### src/rtl/uart_prog_loader.sv
// UART boot loader: 8N1 receiver feeding a header/word parser that issues one
// instruction-memory write per assembled little-endian 32-bit word.
module uart_prog_loader #(
    parameter int unsigned CLK_HZ = 10_000_000,
    parameter int unsigned BAUD   = 115_200,
    parameter int unsigned ADDR_W = 14
) (
    input  logic              clk_i,
    input  logic              reset_n_i,
    input  logic              rx_i,
    input  logic              start_i,
    output logic              upg_rst_o,
    output logic              upg_wen_o,
    output logic [ADDR_W-1:0] upg_adr_o,
    output logic [31:0]       upg_dat_o,
    output logic              upg_done_o,
    output logic              frame_err_o
);

    localparam int unsigned DIV   = CLK_HZ / BAUD;
    localparam int unsigned CNT_W = $clog2(DIV + 1);
    localparam logic [CNT_W-1:0] DIV_LAST  = CNT_W'(DIV - 1);
    localparam logic [CNT_W-1:0] HALF_LAST = CNT_W'(DIV / 2 - 1);
    // Word-count limit 2**ADDR_W; ADDR_W must not exceed 16 (16-bit header).
    localparam logic [ADDR_W:0] MAX_WORDS = {1'b1, {ADDR_W{1'b0}}};

    typedef enum logic [1:0] {RX_WAIT, RX_START, RX_DATA, RX_STOP} rx_state_t;
    typedef enum logic [2:0] {ST_IDLE, ST_HDR0, ST_HDR1, ST_DATA, ST_DONE} ld_state_t;

    // ------------------------------------------------------------------
    // Receiver
    // ------------------------------------------------------------------
    logic             rx_meta_q, rx_sync_q, rx_prev_q;
    rx_state_t        rx_state_q, rx_state_d;
    logic [CNT_W-1:0] rx_cnt_q, rx_cnt_d;
    logic [2:0]       rx_bit_q, rx_bit_d;
    logic [7:0]       rx_shift_q, rx_shift_d;
    logic             byte_vld;
    logic             stop_bad;

    always_ff @(posedge clk_i or negedge reset_n_i) begin
        if (!reset_n_i) begin
            rx_meta_q <= 1'b1;
            rx_sync_q <= 1'b1;
            rx_prev_q <= 1'b1;
        end else begin
            rx_meta_q <= rx_i;
            rx_sync_q <= rx_meta_q;
            rx_prev_q <= rx_sync_q;
        end
    end

    always_ff @(posedge clk_i or negedge reset_n_i) begin
        if (!reset_n_i) begin
            rx_state_q <= RX_WAIT;
            rx_cnt_q   <= '0;
            rx_bit_q   <= '0;
            rx_shift_q <= '0;
        end else begin
            rx_state_q <= rx_state_d;
            rx_cnt_q   <= rx_cnt_d;
            rx_bit_q   <= rx_bit_d;
            rx_shift_q <= rx_shift_d;
        end
    end

    always_comb begin
        rx_state_d = rx_state_q;
        rx_cnt_d   = rx_cnt_q;
        rx_bit_d   = rx_bit_q;
        rx_shift_d = rx_shift_q;
        byte_vld   = 1'b0;
        stop_bad   = 1'b0;
        case (rx_state_q)
            RX_WAIT: begin
                if (rx_prev_q && !rx_sync_q) begin
                    rx_state_d = RX_START;
                    rx_cnt_d   = '0;
                end
            end
            RX_START: begin
                // Mid-start-bit check rejects line glitches shorter than half a bit.
                if (rx_cnt_q == HALF_LAST) begin
                    rx_cnt_d   = '0;
                    rx_bit_d   = '0;
                    rx_state_d = rx_sync_q ? RX_WAIT : RX_DATA;
                end else begin
                    rx_cnt_d = rx_cnt_q + CNT_W'(1);
                end
            end
            RX_DATA: begin
                if (rx_cnt_q == DIV_LAST) begin
                    rx_cnt_d   = '0;
                    rx_shift_d = {rx_sync_q, rx_shift_q[7:1]};
                    rx_bit_d   = rx_bit_q + 3'd1;
                    if (rx_bit_q == 3'd7) begin
                        rx_state_d = RX_STOP;
                    end
                end else begin
                    rx_cnt_d = rx_cnt_q + CNT_W'(1);
                end
            end
            RX_STOP: begin
                if (rx_cnt_q == DIV_LAST) begin
                    rx_cnt_d   = '0;
                    rx_state_d = RX_WAIT;
                    byte_vld   = rx_sync_q;
                    stop_bad   = !rx_sync_q;
                end else begin
                    rx_cnt_d = rx_cnt_q + CNT_W'(1);
                end
            end
            default: rx_state_d = RX_WAIT;
        endcase
    end

    // ------------------------------------------------------------------
    // Loader
    // ------------------------------------------------------------------
    ld_state_t         state_q, state_d;
    logic [7:0]        hdr_lo_q, hdr_lo_d;
    logic [ADDR_W:0]   nwords_q, nwords_d;
    logic [ADDR_W:0]   word_cnt_q, word_cnt_d;
    logic [ADDR_W:0]   cnt_inc;
    logic [1:0]        byte_idx_q, byte_idx_d;
    logic [31:0]       word_buf_q, word_buf_d;
    logic [ADDR_W-1:0] adr_q, adr_d;
    logic [31:0]       dat_q, dat_d;
    logic              wen_q, wen_d;
    logic              done_q, done_d;
    logic              rst_q, rst_d;
    logic              ferr_q, ferr_d;
    logic [15:0]       hdr;

    always_ff @(posedge clk_i or negedge reset_n_i) begin
        if (!reset_n_i) begin
            state_q    <= ST_IDLE;
            hdr_lo_q   <= '0;
            nwords_q   <= '0;
            word_cnt_q <= '0;
            byte_idx_q <= '0;
            word_buf_q <= '0;
            adr_q      <= '0;
            dat_q      <= '0;
            wen_q      <= 1'b0;
            done_q     <= 1'b0;
            rst_q      <= 1'b1;
            ferr_q     <= 1'b0;
        end else begin
            state_q    <= state_d;
            hdr_lo_q   <= hdr_lo_d;
            nwords_q   <= nwords_d;
            word_cnt_q <= word_cnt_d;
            byte_idx_q <= byte_idx_d;
            word_buf_q <= word_buf_d;
            adr_q      <= adr_d;
            dat_q      <= dat_d;
            wen_q      <= wen_d;
            done_q     <= done_d;
            rst_q      <= rst_d;
            ferr_q     <= ferr_d;
        end
    end

    always_comb begin
        state_d    = state_q;
        hdr_lo_d   = hdr_lo_q;
        nwords_d   = nwords_q;
        word_cnt_d = word_cnt_q;
        byte_idx_d = byte_idx_q;
        word_buf_d = word_buf_q;
        adr_d      = adr_q;
        dat_d      = dat_q;
        wen_d      = 1'b0;
        done_d     = done_q;
        rst_d      = rst_q;
        ferr_d     = ferr_q;
        cnt_inc    = word_cnt_q + (ADDR_W + 1)'(1);
        hdr        = {rx_shift_q, hdr_lo_q};

        if (start_i) begin
            // Restart wins over any byte arriving in the same cycle.
            state_d    = ST_HDR0;
            word_cnt_d = '0;
            byte_idx_d = '0;
            adr_d      = '0;
            done_d     = 1'b0;
            ferr_d     = 1'b0;
            rst_d      = 1'b0;
        end else begin
            if (stop_bad && state_q != ST_IDLE) begin
                ferr_d = 1'b1;
            end
            if (wen_q) begin
                adr_d      = adr_q + ADDR_W'(1);
                word_cnt_d = cnt_inc;
                if (cnt_inc == nwords_q) begin
                    done_d  = 1'b1;
                    state_d = ST_DONE;
                end
            end
            case (state_q)
                ST_HDR0: begin
                    if (byte_vld) begin
                        hdr_lo_d = rx_shift_q;
                        state_d  = ST_HDR1;
                    end
                end
                ST_HDR1: begin
                    if (byte_vld) begin
                        byte_idx_d = '0;
                        if (hdr == 16'd0) begin
                            done_d  = 1'b1;
                            state_d = ST_DONE;
                        end else begin
                            nwords_d = (32'(hdr) > 32'(MAX_WORDS)) ? MAX_WORDS
                                                                    : (ADDR_W + 1)'(hdr);
                            state_d  = ST_DATA;
                        end
                    end
                end
                ST_DATA: begin
                    if (byte_vld) begin
                        word_buf_d[{byte_idx_q, 3'b000} +: 8] = rx_shift_q;
                        byte_idx_d = byte_idx_q + 2'd1;
                        if (byte_idx_q == 2'd3) begin
                            wen_d = 1'b1;
                            dat_d = {rx_shift_q, word_buf_q[23:0]};
                        end
                    end
                end
                default: ;
            endcase
        end
    end

    assign upg_rst_o   = rst_q;
    assign upg_wen_o   = wen_q;
    assign upg_adr_o   = adr_q;
    assign upg_dat_o   = dat_q;
    assign upg_done_o  = done_q;
    assign frame_err_o = ferr_q;

endmodule

### config.mk
export PLATFORM = asap7
export DESIGN_NAME = uart_prog_loader
export DESIGN_NICKNAME = d
export VERILOG_FILES = /design/src/rtl/uart_prog_loader.sv
export SDC_FILE = /design/constraint.sdc
export NUM_CORES = 1
export LEC_CHECK = 0
export BUFFER_PORTS_ARGS = -buffer_cell BUFx2_ASAP7_75t_R
export CAP_MARGIN = 20
export CORE_ASPECT_RATIO = 2
export CORE_MARGIN = 1
export CORE_UTILIZATION = 30
export CORNER = BC
export CTS_CLUSTER_SIZE = 20
export DETAILED_ROUTE_END_ITERATION = 12
export SETUP_SLACK_MARGIN = 15.0
export SLEW_MARGIN = 30
export SYNTH_ARGS = -nofsm -noshare
export SYNTH_HDL_FRONTEND = slang
export SYNTH_SLANG_ARGS = --single-unit
export TNS_END_PERCENT = 20
### constraint.sdc
# times in ps, capacitances in fF
create_clock -name clk_i -period 300 [get_ports clk_i]
set_input_delay 30 -clock clk_i [delete_from_list [all_inputs] [get_ports clk_i]]
set_output_delay 30 -clock clk_i [all_outputs]
set_load 5 [all_outputs]
=== After elaboration in Yosys (flattened, before gate mapping) ===
Cells that the tools add are included.

* Bitwise logic cells: 2
* Multiplexer cells: 47
* Order comparisons: 1
* Reduce and logical (&&, ||, !) cells: 19
* Equal/unequal tests: 18
* Shift-type cells: 2
* Add/subtract/negate cells: 6

{| class="wikitable"
|+ Operator list
! operator !! count
|-
| $mux 15 || 3
|-
| $bwmux 32 || 1
|-
| $shift 8x7->32 const A || 1
|-
| $shiftx 8x7->32 || 1
|-
| $mux 14 || 2
|-
| $mux 3 || 8
|-
| $mux 7 || 3
|-
| $pmux 7 s3 || 1
|-
| $mux 2 || 9
|-
| $gt 16x15->1 const B || 1
|-
| $logic_not 16->1 || 1
|-
| $mux 1 || 16
|-
| $add 15x1->15 const B || 1
|-
| $eq 15x15->1 || 1
|-
| $add 14x1->14 const B || 1
|-
| $pmux 3 s2 || 2
|-
| $reduce_and 3->1 || 4
|-
| $ne 2x2->1 const B || 5
|-
| $pmux 2 s4 || 1
|-
| $reduce_and 4->1 || 2
|-
| $add 7x1->7 const B || 1
|-
| $eq 7x6->1 const B || 1
|-
| $eq 7x7->1 const B || 1
|-
| $neg 5->7 || 1
|-
| other kinds (18) || 27
|}

* Flip-flop bits (word level): 148
* Logic and storage cells: 114
* Input bits: 4

=== Longest topological paths before layout ===
Gate-level depths: netlist (run 1).

* Word-level depth: 8
* Depth in mapped cells: 9

=== Least setup slack after synthesis (run 1) ===
OpenSTA, ideal clock, no wires.

* Kind: flip-flop to flip-flop
* From: register word_cnt_q[0]
* To: register state_q[2]
* Required time: 284.8 ps
* Clock period less this slack: 252.9 ps
* Setup time: 15.2 ps
* Path slack: 47.1 ps
* Arrival time: 237.7 ps
* Path buffers: 2
* Stages on the path, launching flop included: 9
* Path through: DFFASRHQNx1 -> BUFx6f -> OR5x1 -> BUFx6f -> OR4x2 -> AND2x2 -> OR4x1 -> OR4x2 -> OAI21x1

* Longest elaborated chain between the ends: 7

{| class="wikitable"
|+ RTL lines
! item !! RTL line !! RTL
|-
| start: declaration || 123 || <nowiki>logic [ADDR_W:0] word_cnt_q, word_cnt_d;</nowiki>
|-
| start signal: assignment || 153 || <nowiki>word_cnt_q <= word_cnt_d;</nowiki>
|-
| $add 15x1->15 * || 178 || <nowiki>cnt_inc = word_cnt_q + (ADDR_W + 1)'(1);</nowiki>
|-
| $eq 15x15->1 * || 197 || <nowiki>if (cnt_inc == nwords_q) begin</nowiki>
|-
| $mux 3 * || 197 ||
|-
| $mux 3 * || 194 || <nowiki>if (wen_q) begin</nowiki>
|-
| $mux 3, on equally long branches || 210, 204 ||
|-
| $pmux 3 s2 * || 202 || <nowiki>case (state_q)</nowiki>
|-
| $mux 3 * || 181 || <nowiki>if (start_i) begin</nowiki>
|-
| via state_d[2] || 120 || <nowiki>ld_state_t state_q, state_d;</nowiki>
|-
| end signal: assignment || 150 || <nowiki>state_q <= state_d;</nowiki>
|-
| end: declaration || 120 ||
|}

The timed path passes the listed nets; every way through them passes the cells marked *.
A chain may end at the register's enable or synchronous reset.

=== Worst setup path in the final report (run 1) ===
* From: register rx_cnt_q[2]
* To: register dat_q[2], in the netlist upg_dat_o[2]

* Longest elaborated chain between the ends: 4

{| class="wikitable"
|+ RTL lines
! item !! RTL line !! RTL
|-
| start: declaration || 35 || <nowiki>logic [CNT_W-1:0] rx_cnt_q, rx_cnt_d;</nowiki>
|-
| start signal: assignment || 61 || <nowiki>rx_cnt_q <= rx_cnt_d;</nowiki>
|-
| $eq 7x7->1 || 104 || <nowiki>if (rx_cnt_q == DIV_LAST) begin</nowiki>
|-
| $mux 1 || 104 ||
|-
| $mux 1 || 74 || <nowiki>case (rx_state_q)</nowiki>
|-
| $reduce_and 4->1 (no source line) || -- ||
|-
| end signal: assignment || 157 || <nowiki>dat_q <= dat_d;</nowiki>
|-
| end: declaration || 128 || <nowiki>logic [31:0] dat_q, dat_d;</nowiki>
|}

Every way passes these cells.

==> flow_summary.toml, run 1 <==
[run_status]
status = "completed"

[power_and_ir_drop]
p_leak_uw = 0.06927
ir_worst_vdd_uv = 5134
powerDensity_nw_per_um2 = 12240
p_total_uw = 1549

[synthesis]
netlist_top_cells_area = "DFFASRHQNx1 (51%), NAND2x1 (6.6%), OA21x2 (5.0%)"
syn_area_um2 = 104.1
synth-seq-area-share_pct = 50.97
synth_top_area_cell = "DFFASRHQNx1"
yosysUniqueCellTypes = 34
postSynthCellCount = 698
syn_area_per_cell_um2 = 0.1492
synth-main-ff-cell = "DFFASRHQNx1"
yosysMostFrequentCell = "DFFASRHQNx1"
synth_common_cells = "DFFASRHQNx1 (140), NAND2x1 (79), INVx1 (77), OA21x2 (51), AND2x2 (46)"
yosys_warnings = 1
synth-seq-cells = 140
synth_top_area_share_pct = 50.97
async_flop_share_pct = 100.0

[drt]
drc = 0
postRouteAntennaNets = 0
drt-pass1-iter-count = 3
wire_per_inst_um = 1.852
vias = 6670
wirelength_mm = 2.056
first_iter_violations = 118
vias_per_cell = 6.009

[die]
die_width_um = 15.17
core-area_um2 = 343.7
num_rows = 97
die-area_um2 = 430.1
die_h_um = 28.35
start_util_pct = 30.30
io_pins = 54

[setup_path]
worstSetupPathType = "reg2reg"
worst_r2r_endpoint = "upg_dat_o[2]"
reg2reg_from = "rx_cnt_q[2]"
crit_path_start_kind = "flop"
endpoint_kind = "flop"
rr_worst_depth = 6
reg2reg_slack_ps = 39
crit_path_max_fanout = 14
critPathRequiredTime_ps = 345
cp.arrival_ps = 305

[worst_hold_path]
hp-class = "in2reg"
min_path_cells = 4
min-delay-start = "rx_i"
hold_end = "rx_meta_q"

[global_routing]
first_global_vias = 6181
overflow = 0
grt_usage_pct = 6.064
grt_max_degree = 37
grt_pass1_wl_mm = 3.243

[placed_design]
gp_congestion = 0.5324
port_buffers = 53
dp.cells = 1068
post-place-ws_ps = 45.11
dp_hpwl_mm = 1.508

[finish]
seqCellArea_um2 = 53.07
fin_cells = 1110
nets = 907
drive_gt1_share_pct = 29.91
final_util_pct = 36.81
nFillCells = 1653
syn2layout_area_growth_pct = 21.48
multi_input_area_um2 = 44.43
antenna_cells = 0

[clock_tree]
clk_path_buf_depth = 2
clk_latency_ps = 62
post_cts_resized = 0
cts-root-buf = "BUFx8"
cts_tree = "built"
cts-buffers-inserted = 17
htree_levels = 4
clk_transition_reported_paths_ps = 10
clkSinkCount = 140

[sta]
fin_tns_setup_ps = 0
finalMaxSlewViolations = 0
setup_viol = 0
period_share_pct = 86.89
rsz0062_at_grt = "false"
setup_slack_ps = 39.32
slew_headroom_pct = 62.70
fmax_mhz = 3836
finalClockSkew_ps = 7.654
hold_violations = 0
tightest_slew_ps = 119.4
period_needed_ps = 260.7

[job]
cap_violations = 0
-- worst max-delay path by stage --
stage	end	startpoint	slack, ps	cells after the start
floorplan	state_q[2]	word_cnt_q[0]	47	8
global placement	state_q[2]	word_cnt_q[1]	46	6
detailed placement	state_q[2]	word_cnt_q[1]	45	6
CTS	upg_dat_o[7]	rx_cnt_q[2]	42	6
global route	upg_dat_o[7]	rx_cnt_q[2]	33	6
finish	upg_dat_o[2]	rx_cnt_q[2]	39	6
-- sequential cells by signal, summed over array words and instances, names as in the netlist --
name,cells
upg_wen_o,1
upg_rst_o,1
upg_dat_o,32
frame_err_o,1
rx_prev_q,1
nwords_q,15
word_cnt_q,15
hdr_lo_q,8
rx_meta_q,1
upg_done_o,1
word_buf_q,24
rx_shift_q,8
byte_idx_q,2
state_q,3
rx_sync_q,1
rx_state_q,2
upg_adr_o,14
rx_cnt_q,7
rx_bit_q,3
-- report_power, final --
| part | internal, µW | switching, µW | leakage (µW) | total, µW |
|---|---|---|---|---|
| sequential | 485 | 20.4 | 0.0154 | 505 |
| clock | 567 | 345 | 0.00650 | 913 |
| combinational | 43.9 | 87.0 | 0.0474 | 131 |
-- metal layers --
metal / wire [µm] / GRT usage (%)
M7: 0 / 0
M6: 0 / 0
M5: 49 / 2.014
M4: 117 / 1.941
M3: 1206 / 14.17
M2: 682 / 11.14
-- metrics by stage --
step | hold slack [ps] | area [µm²]
6_report | 5.624 | 126.5
4_1_cts | 2.755 | 126.5
3_5_place_dp | 31.33 | 119.0
3_3_place_gp | 31.09 | 119.0
2_1_floorplan | 4.208 | 110.2
5_1_grt | 2.627 | 126.5
-- worst max-delay path: stages (launching register included) --
cell,delay [ps]
DFFASRHQNx1,57
INVx1,15
AND5x1,37
AND2x2,23
AND4x2,50
BUFx3,33
OA21x2,20
-- final cells by class --
cell class | instances | share of cell area, %
Multi-Input combinational cell | 439 | 35.12
Timing Repair Buffer | 88 | 5.602
Sequential cell | 140 | 41.95
Inverter | 77 | 2.663
Tie cell | 140 | 4.841
Tap cell | 194 | 4.472
Clock inverter | 11 | 0.7953
Clock buffer | 21 | 4.553
-- kinds of logic (layout without fill, tap and decap cells) --
family	count (synthesis)	in the layout	share of synthesized area (%)
AND/OR/NAND/NOR	280	280	24.82
flip-flops	140	140	50.97
AO/OA/AOI/OAI	128	128	13.04
buffers and inverters	118	197	6.343
XOR/XNOR	31	31	4.789
other	1	140	0.04201
-- cell usage in the layout (no fill, tap or decap), types with 29 or more instances in the layout --
master,n
AND2x2,46
NOR2x1,36
AO21x1,30
BUFx2,65
AND3x1,38
AOI21x1,29
NAND2x1,79
OA21x2,51
INVx1,77
DFFASRHQNx1,140
TIEHIx1,140
-- repair_timing --
| action | 4_1_cts | 5_1_grt |
|---|---|---|
| setup buffers | 0 | 0 |
| hold buffers | 10 | 0 |
| hold endpoints to repair | 26 | 0 |
| setup endpoints to repair | 0 | 0 |
(Power assumes the default switching activity.)
==> run 2, diff against run 1 <==
Settings changed: CORE_UTILIZATION 30 to 41.
==> run 2 against run 1 <==
Net effect:
- fmax is 4.4% lower
- cell count is 3.2% lower
- non-clock buffer count is 6 lower
- utilization is 13 points higher
- critical path type unchanged
- largest cell class unchanged
- largest power group unchanged
- highest routed layer unchanged
==> flow_summary.toml, run 2 (synthesis results as in run 1) <==
[sta]
period_needed_ps = 272.8
hold_violations = 0
slew_headroom_pct = 41.94
finalClockSkew_ps = 5.394
rsz0062_at_grt = "false"
tightest_slew_ps = 185.8
finalMaxSlewViolations = 0
fin_tns_setup_ps = 0
setup_viol = 0
fmax_mhz = 3665
period_share_pct = 90.94

[clock_tree]
post_cts_resized = 0
clkSinkCount = 140
clk_transition_reported_paths_ps = 9
htree_levels = 4
clk_latency_ps = 60
cts-buffers-inserted = 17
cts_setup_buffers = 0
clk_path_buf_depth = 2
cts-root-buf = "BUFx8"
ctsHoldBuffers = 7
cts_tree = "built"

[finish]
largest_reg_flops = 32
drive_gt1_share_pct = 29.37
syn2layout_area_growth_pct = 20.48
layout_common_cells = "DFFASRHQNx1 (140), TIEHIx1 (140), NAND2x1 (79), INVx1 (77), BUFx2 (61)"
nets = 901
final_util_pct = 49.84
fin_cells = 1075
antenna_cells = 0
fin_area_um2 = 125.5
nFillCells = 1363

[drt]
postRouteAntennaNets = 0
drc = 0
vias_per_cell = 6.092
wire_per_inst_um = 1.868
vias = 6549
wl_m3_mm = 1.194
wl_m2_um = 661
wl_m4_um = 108
first_iter_violations = 117
wirelength_mm = 2.008
drt-pass1-iter-count = 4

[die]
start_util_pct = 41.37
core-area_um2 = 251.7
num_rows = 83
die-area_um2 = 325.5
io_pins = 54
die_width_um = 13.27
die_h_um = 24.54

[global_routing]
grt_max_degree = 57
grt_pass1_wl_mm = 3.234
overflow = 0
first_global_vias = 6190
grt_usage_pct = 7.895

[setup_path]
rr_worst_depth = 6
worstSetupPathType = "reg2reg"
cp.arrival_ps = 316
critPathRequiredTime_ps = 343
reg2reg_from = "word_cnt_q[3]"
crit_path_max_fanout = 12
startpoint = "word_cnt_q[3]"
crit_end = "state_q[2]"
endpoint_kind = "flop"
reg2reg_slack_ps = 27
crit_path_start_kind = "flop"
worst_r2r_endpoint = "state_q[2]"

[worst_hold_path]
hp-class = "in2async"

[placed_design]
dp_hpwl_mm = 1.479
post_dp_cell_area_um2 = 117.8
dp.cells = 1036
gp_congestion = 0.5341
port_buffers = 53

[power_and_ir_drop]
powerDensity_nw_per_um2 = 12640
ir_worst_vdd_uv = 9404
seqPwrFrac_pct = 31.9
clockPowerShare_pct = 59.9
power.share.combinational_pct = 8.2
p_switching_uw = 434.0
p_total_uw = 1586
p_leak_uw = 0.06889
intPower_uw = 1152
p_sw_share_pct = 27.36

[run_status]
status = "completed"

[job]
cap_violations = 0
## run 2: cell types whose count changed in the layout (fill, tap and decap cells not counted), sizes merged
cell and change:
INV -3, BUF -4
## run 2: area by class of cell
| type | instances | area (µm²) | share of cell area, % |
|---|---|---|---|
| Multi-Input combinational cell | 439 | 44.43 | 35.41 |
| Clock buffer | 23 | 6.430 | 5.125 |
| Inverter | 77 | 3.368 | 2.684 |
| Sequential cell | 140 | 53.07 | 42.30 |
| Tap cell | 166 | 4.841 | 3.858 |
| Tie cell | 140 | 6.124 | 4.881 |
| Timing Repair Buffer | 82 | 6.532 | 5.206 |
| Clock inverter | 8 | 0.6707 | 0.5346 |
## run 2: per-layer routing
metal	part of all wire (%)	vias to the layer above	track usage (%)
M1	-	2528	-
M2	33	3751	14.56
M3	59	230	18.58
M4	5.4	40	2.550
M5	2.2	0	2.338
M6	0	0	0
M7	0	-	0
## run 2: per-stage QoR
step                worst slack, ps  hold WS (ps)
global placement              32.19         30.89
floorplan                     47.10         4.208
global route                  22.76         3.088
finish                        27.18         3.965
detailed placement            30.11         31.11
CTS                           31.21         3.164
## run 2: worst min-delay path by stage
stage	startpoint	to	slack (ps)	cells after the start
2_1_floorplan	reset_n_i	rx_meta_q	4	0
3_3_place_gp	rx_meta_q	rx_sync_q	31	1
3_5_place_dp	rx_i	rx_meta_q	31	1
4_1_cts	rx_i	rx_meta_q	3	4
5_1_grt	rx_i	rx_meta_q	3	4
6_report	reset_n_i	upg_dat_o[3]	4	3
## run 2: critical path, cell delays in order, from the launching register on
cell	delay (ps)
DFFASRHQNx1	54
OR5x1	63
OR2x4	37
XNOR2x2	20
OR5x1	32
OR4x2	36
OAI21x1	11
## run 2: power groups by stage
stage	sequential (µW)	clock (µW)	combinational (µW)
after floorplan	509	0	105
after global placement	515	0	127
after detailed placement	515	0	127
after CTS	506	967	129
after global routing	507	992	138
final	506	951	129
==> run 3, diff against run 2 <==
Settings changed: CTS_CLUSTER_SIZE 20 to 30, GPL_TIMING_DRIVEN set to 0.
==> run 3 against run 2 <==
Net effect:
- flip-flop and latch count is the same
- sequential power is essentially flat
- combinational power grew 6%
- routed wire length grew 0.45%
- cell count grew 2.2%
- clock power grew 6%
- count of clock-buffer cells in the layout grew 3
- critical path depth grew 2
- fmax shrank 0.13%
- non-clock buffer count grew 23
- critical endpoint unchanged
- largest cell class unchanged
==> flow_summary.toml, run 3 (synthesis results as in run 1) <==
[global_routing]
first_global_vias = 6453
grt_max_degree = 42
grt_pass1_wl_mm = 3.243
overflow = 0
grt_usage_pct = 7.909

[setup_path]
crit_path_start_kind = "flop"
critPathRequiredTime_ps = 343
worstSetupPathType = "reg2reg"
reg2reg_slack_ps = 27
reg2reg_from = "word_cnt_q[0]"
cp.arrival_ps = 316
rr_worst_depth = 8
endpoint_kind = "flop"
worst_r2r_endpoint = "state_q[2]"
crit_path_max_fanout = 10

[finish]
fin_area_um2 = 128.1
syn2layout_area_growth_pct = 23.00
antenna_cells = 0
final_util_pct = 50.89
drive_gt1_share_pct = 31.08
largest_reg_flops = 32
nFillCells = 1331
layout_common_cells = "DFFASRHQNx1 (140), TIEHIx1 (140), BUFx2 (97), NAND2x1 (79), INVx1 (77)"
nets = 924
fin_cells = 1099

[sta]
slew_headroom_pct = 67.78
period_share_pct = 91.06
setup_viol = 0
period_needed_ps = 273.2
tightest_slew_ps = 103.1
fin_tns_setup_ps = 0
finalMaxSlewViolations = 0
rsz0062_at_grt = "false"
hold_violations = 0
fmax_mhz = 3661
finalClockSkew_ps = 6.554

[run_status]
status = "completed"

[die]
die_h_um = 24.54
core-area_um2 = 251.7
die_width_um = 13.27
start_util_pct = 41.37
die-area_um2 = 325.5
num_rows = 83
io_pins = 54

[placed_design]
dp.cells = 1058
port_buffers = 52
gp_congestion = 0.5357
dp_hpwl_mm = 1.530
post_dp_cell_area_um2 = 119.8

[worst_hold_path]
hold_end = "rx_meta_q"
min_path_cells = 4
min-delay-start = "rx_i"
hp-class = "in2reg"

[job]
cap_violations = 0

[clock_tree]
clkSinkCount = 140
cts_tree = "built"
cts_setup_buffers = 0
clk_transition_reported_paths_ps = 9
cts-root-buf = "BUFx8"
clk_path_buf_depth = 2
clk_latency_ps = 61
htree_levels = 4
cts-buffers-inserted = 17

[drt]
wirelength_mm = 2.017
drt-pass1-iter-count = 3
first_iter_violations = 72
drc = 0
wire_per_inst_um = 1.835
vias_per_cell = 5.985
postRouteAntennaNets = 0
vias = 6577

[power_and_ir_drop]
seqPwrFrac_pct = 30.5
power.share.combinational_pct = 8.3
p_leak_uw = 0.07171
p_sw_share_pct = 26.43
ir_worst_vdd_uv = 10010
powerDensity_nw_per_um2 = 12860
clockPowerShare_pct = 61.2
p_switching_uw = 435.4
intPower_uw = 1212
==> run 3: cell types whose count changed in the layout (fill, tap and decap cells not counted), sizes merged <==
cell	delta
INV	-2
BUF	+26
==> run 3: worst max-delay path, cell delays in order, from the launching register on <==
cell and delay, ps:
DFFASRHQNx1 42, BUFx6f 19, OR5x1 42, BUFx6f 21, OR4x2 37, AND2x2 18
OR4x1 26, OR4x2 38, OAI21x1 12
==> run 3: stage by stage <==
| stage | power, µW | hold slack (ps) | worst slack (ps) |
|---|---|---|---|
| floorplan | 614.3 | 4.208 | 47.10 |
| global placement | 643.6 | 31.07 | 6.623 |
| detailed placement | 646.9 | 31.11 | 31.12 |
| CTS | 1661 | 2.428 | 26.67 |
| global route | 1693 | 2.859 | 21.86 |
| finish | 1648 | 6.070 | 26.83 |
==> run 3: timing repair <==
item                                    CTS  global route
endpoints found under the hold margin    35             0
endpoints found under the setup margin    0             0
gates resized for setup                   0             0
hold buffers                              9             0
==> run 3: power by group through the flow <==
| stage | combinational (µW) | clock, µW | sequential, µW |
|---|---|---|---|
| 2_1_floorplan | 105 | 0 | 509 |
| 3_3_place_gp | 129 | 0 | 515 |
| 5_1_grt | 145 | 1040 | 504 |
| 3_5_place_dp | 134 | 0 | 512 |
| 4_1_cts | 137 | 1020 | 503 |
| 6_report | 137 | 1010 | 503 |
==> run 3: area by class of cell <==
cell class	instances	area, µm²	share of cell area (%)
multi-input combinational	439	44.41	34.67
clock buffer	26	7.071	5.521
tie	140	6.124	4.781
sequential	140	53.07	41.43
tap	166	4.841	3.779
buffer	41	3.237	2.527
clock inverter	6	0.5249	0.4098
timing repair buffer	64	5.438	4.246
inverter	77	3.368	2.629
==> run 3: worst max-delay path by stage <==
stage | slack, ps | endpoint | from | cells after the start
2_1_floorplan | 47 | state_q[2] | word_cnt_q[0] | 8
3_3_place_gp | 7 | upg_rst_o | reset_n_i | 1
3_5_place_dp | 31 | state_q[2] | word_cnt_q[0] | 8
4_1_cts | 27 | state_q[2] | word_cnt_q[0] | 8
5_1_grt | 22 | state_q[2] | word_cnt_q[0] | 8
6_report | 27 | state_q[2] | word_cnt_q[0] | 8
==> run 3: per-layer routing <==
layer  GRT usage [%]  routed length [µm]
M6                 0                   0
M2             13.79                 661
M5             2.656                  59
M3             19.17                1205
M4             2.344                  91
M7                 0                   0
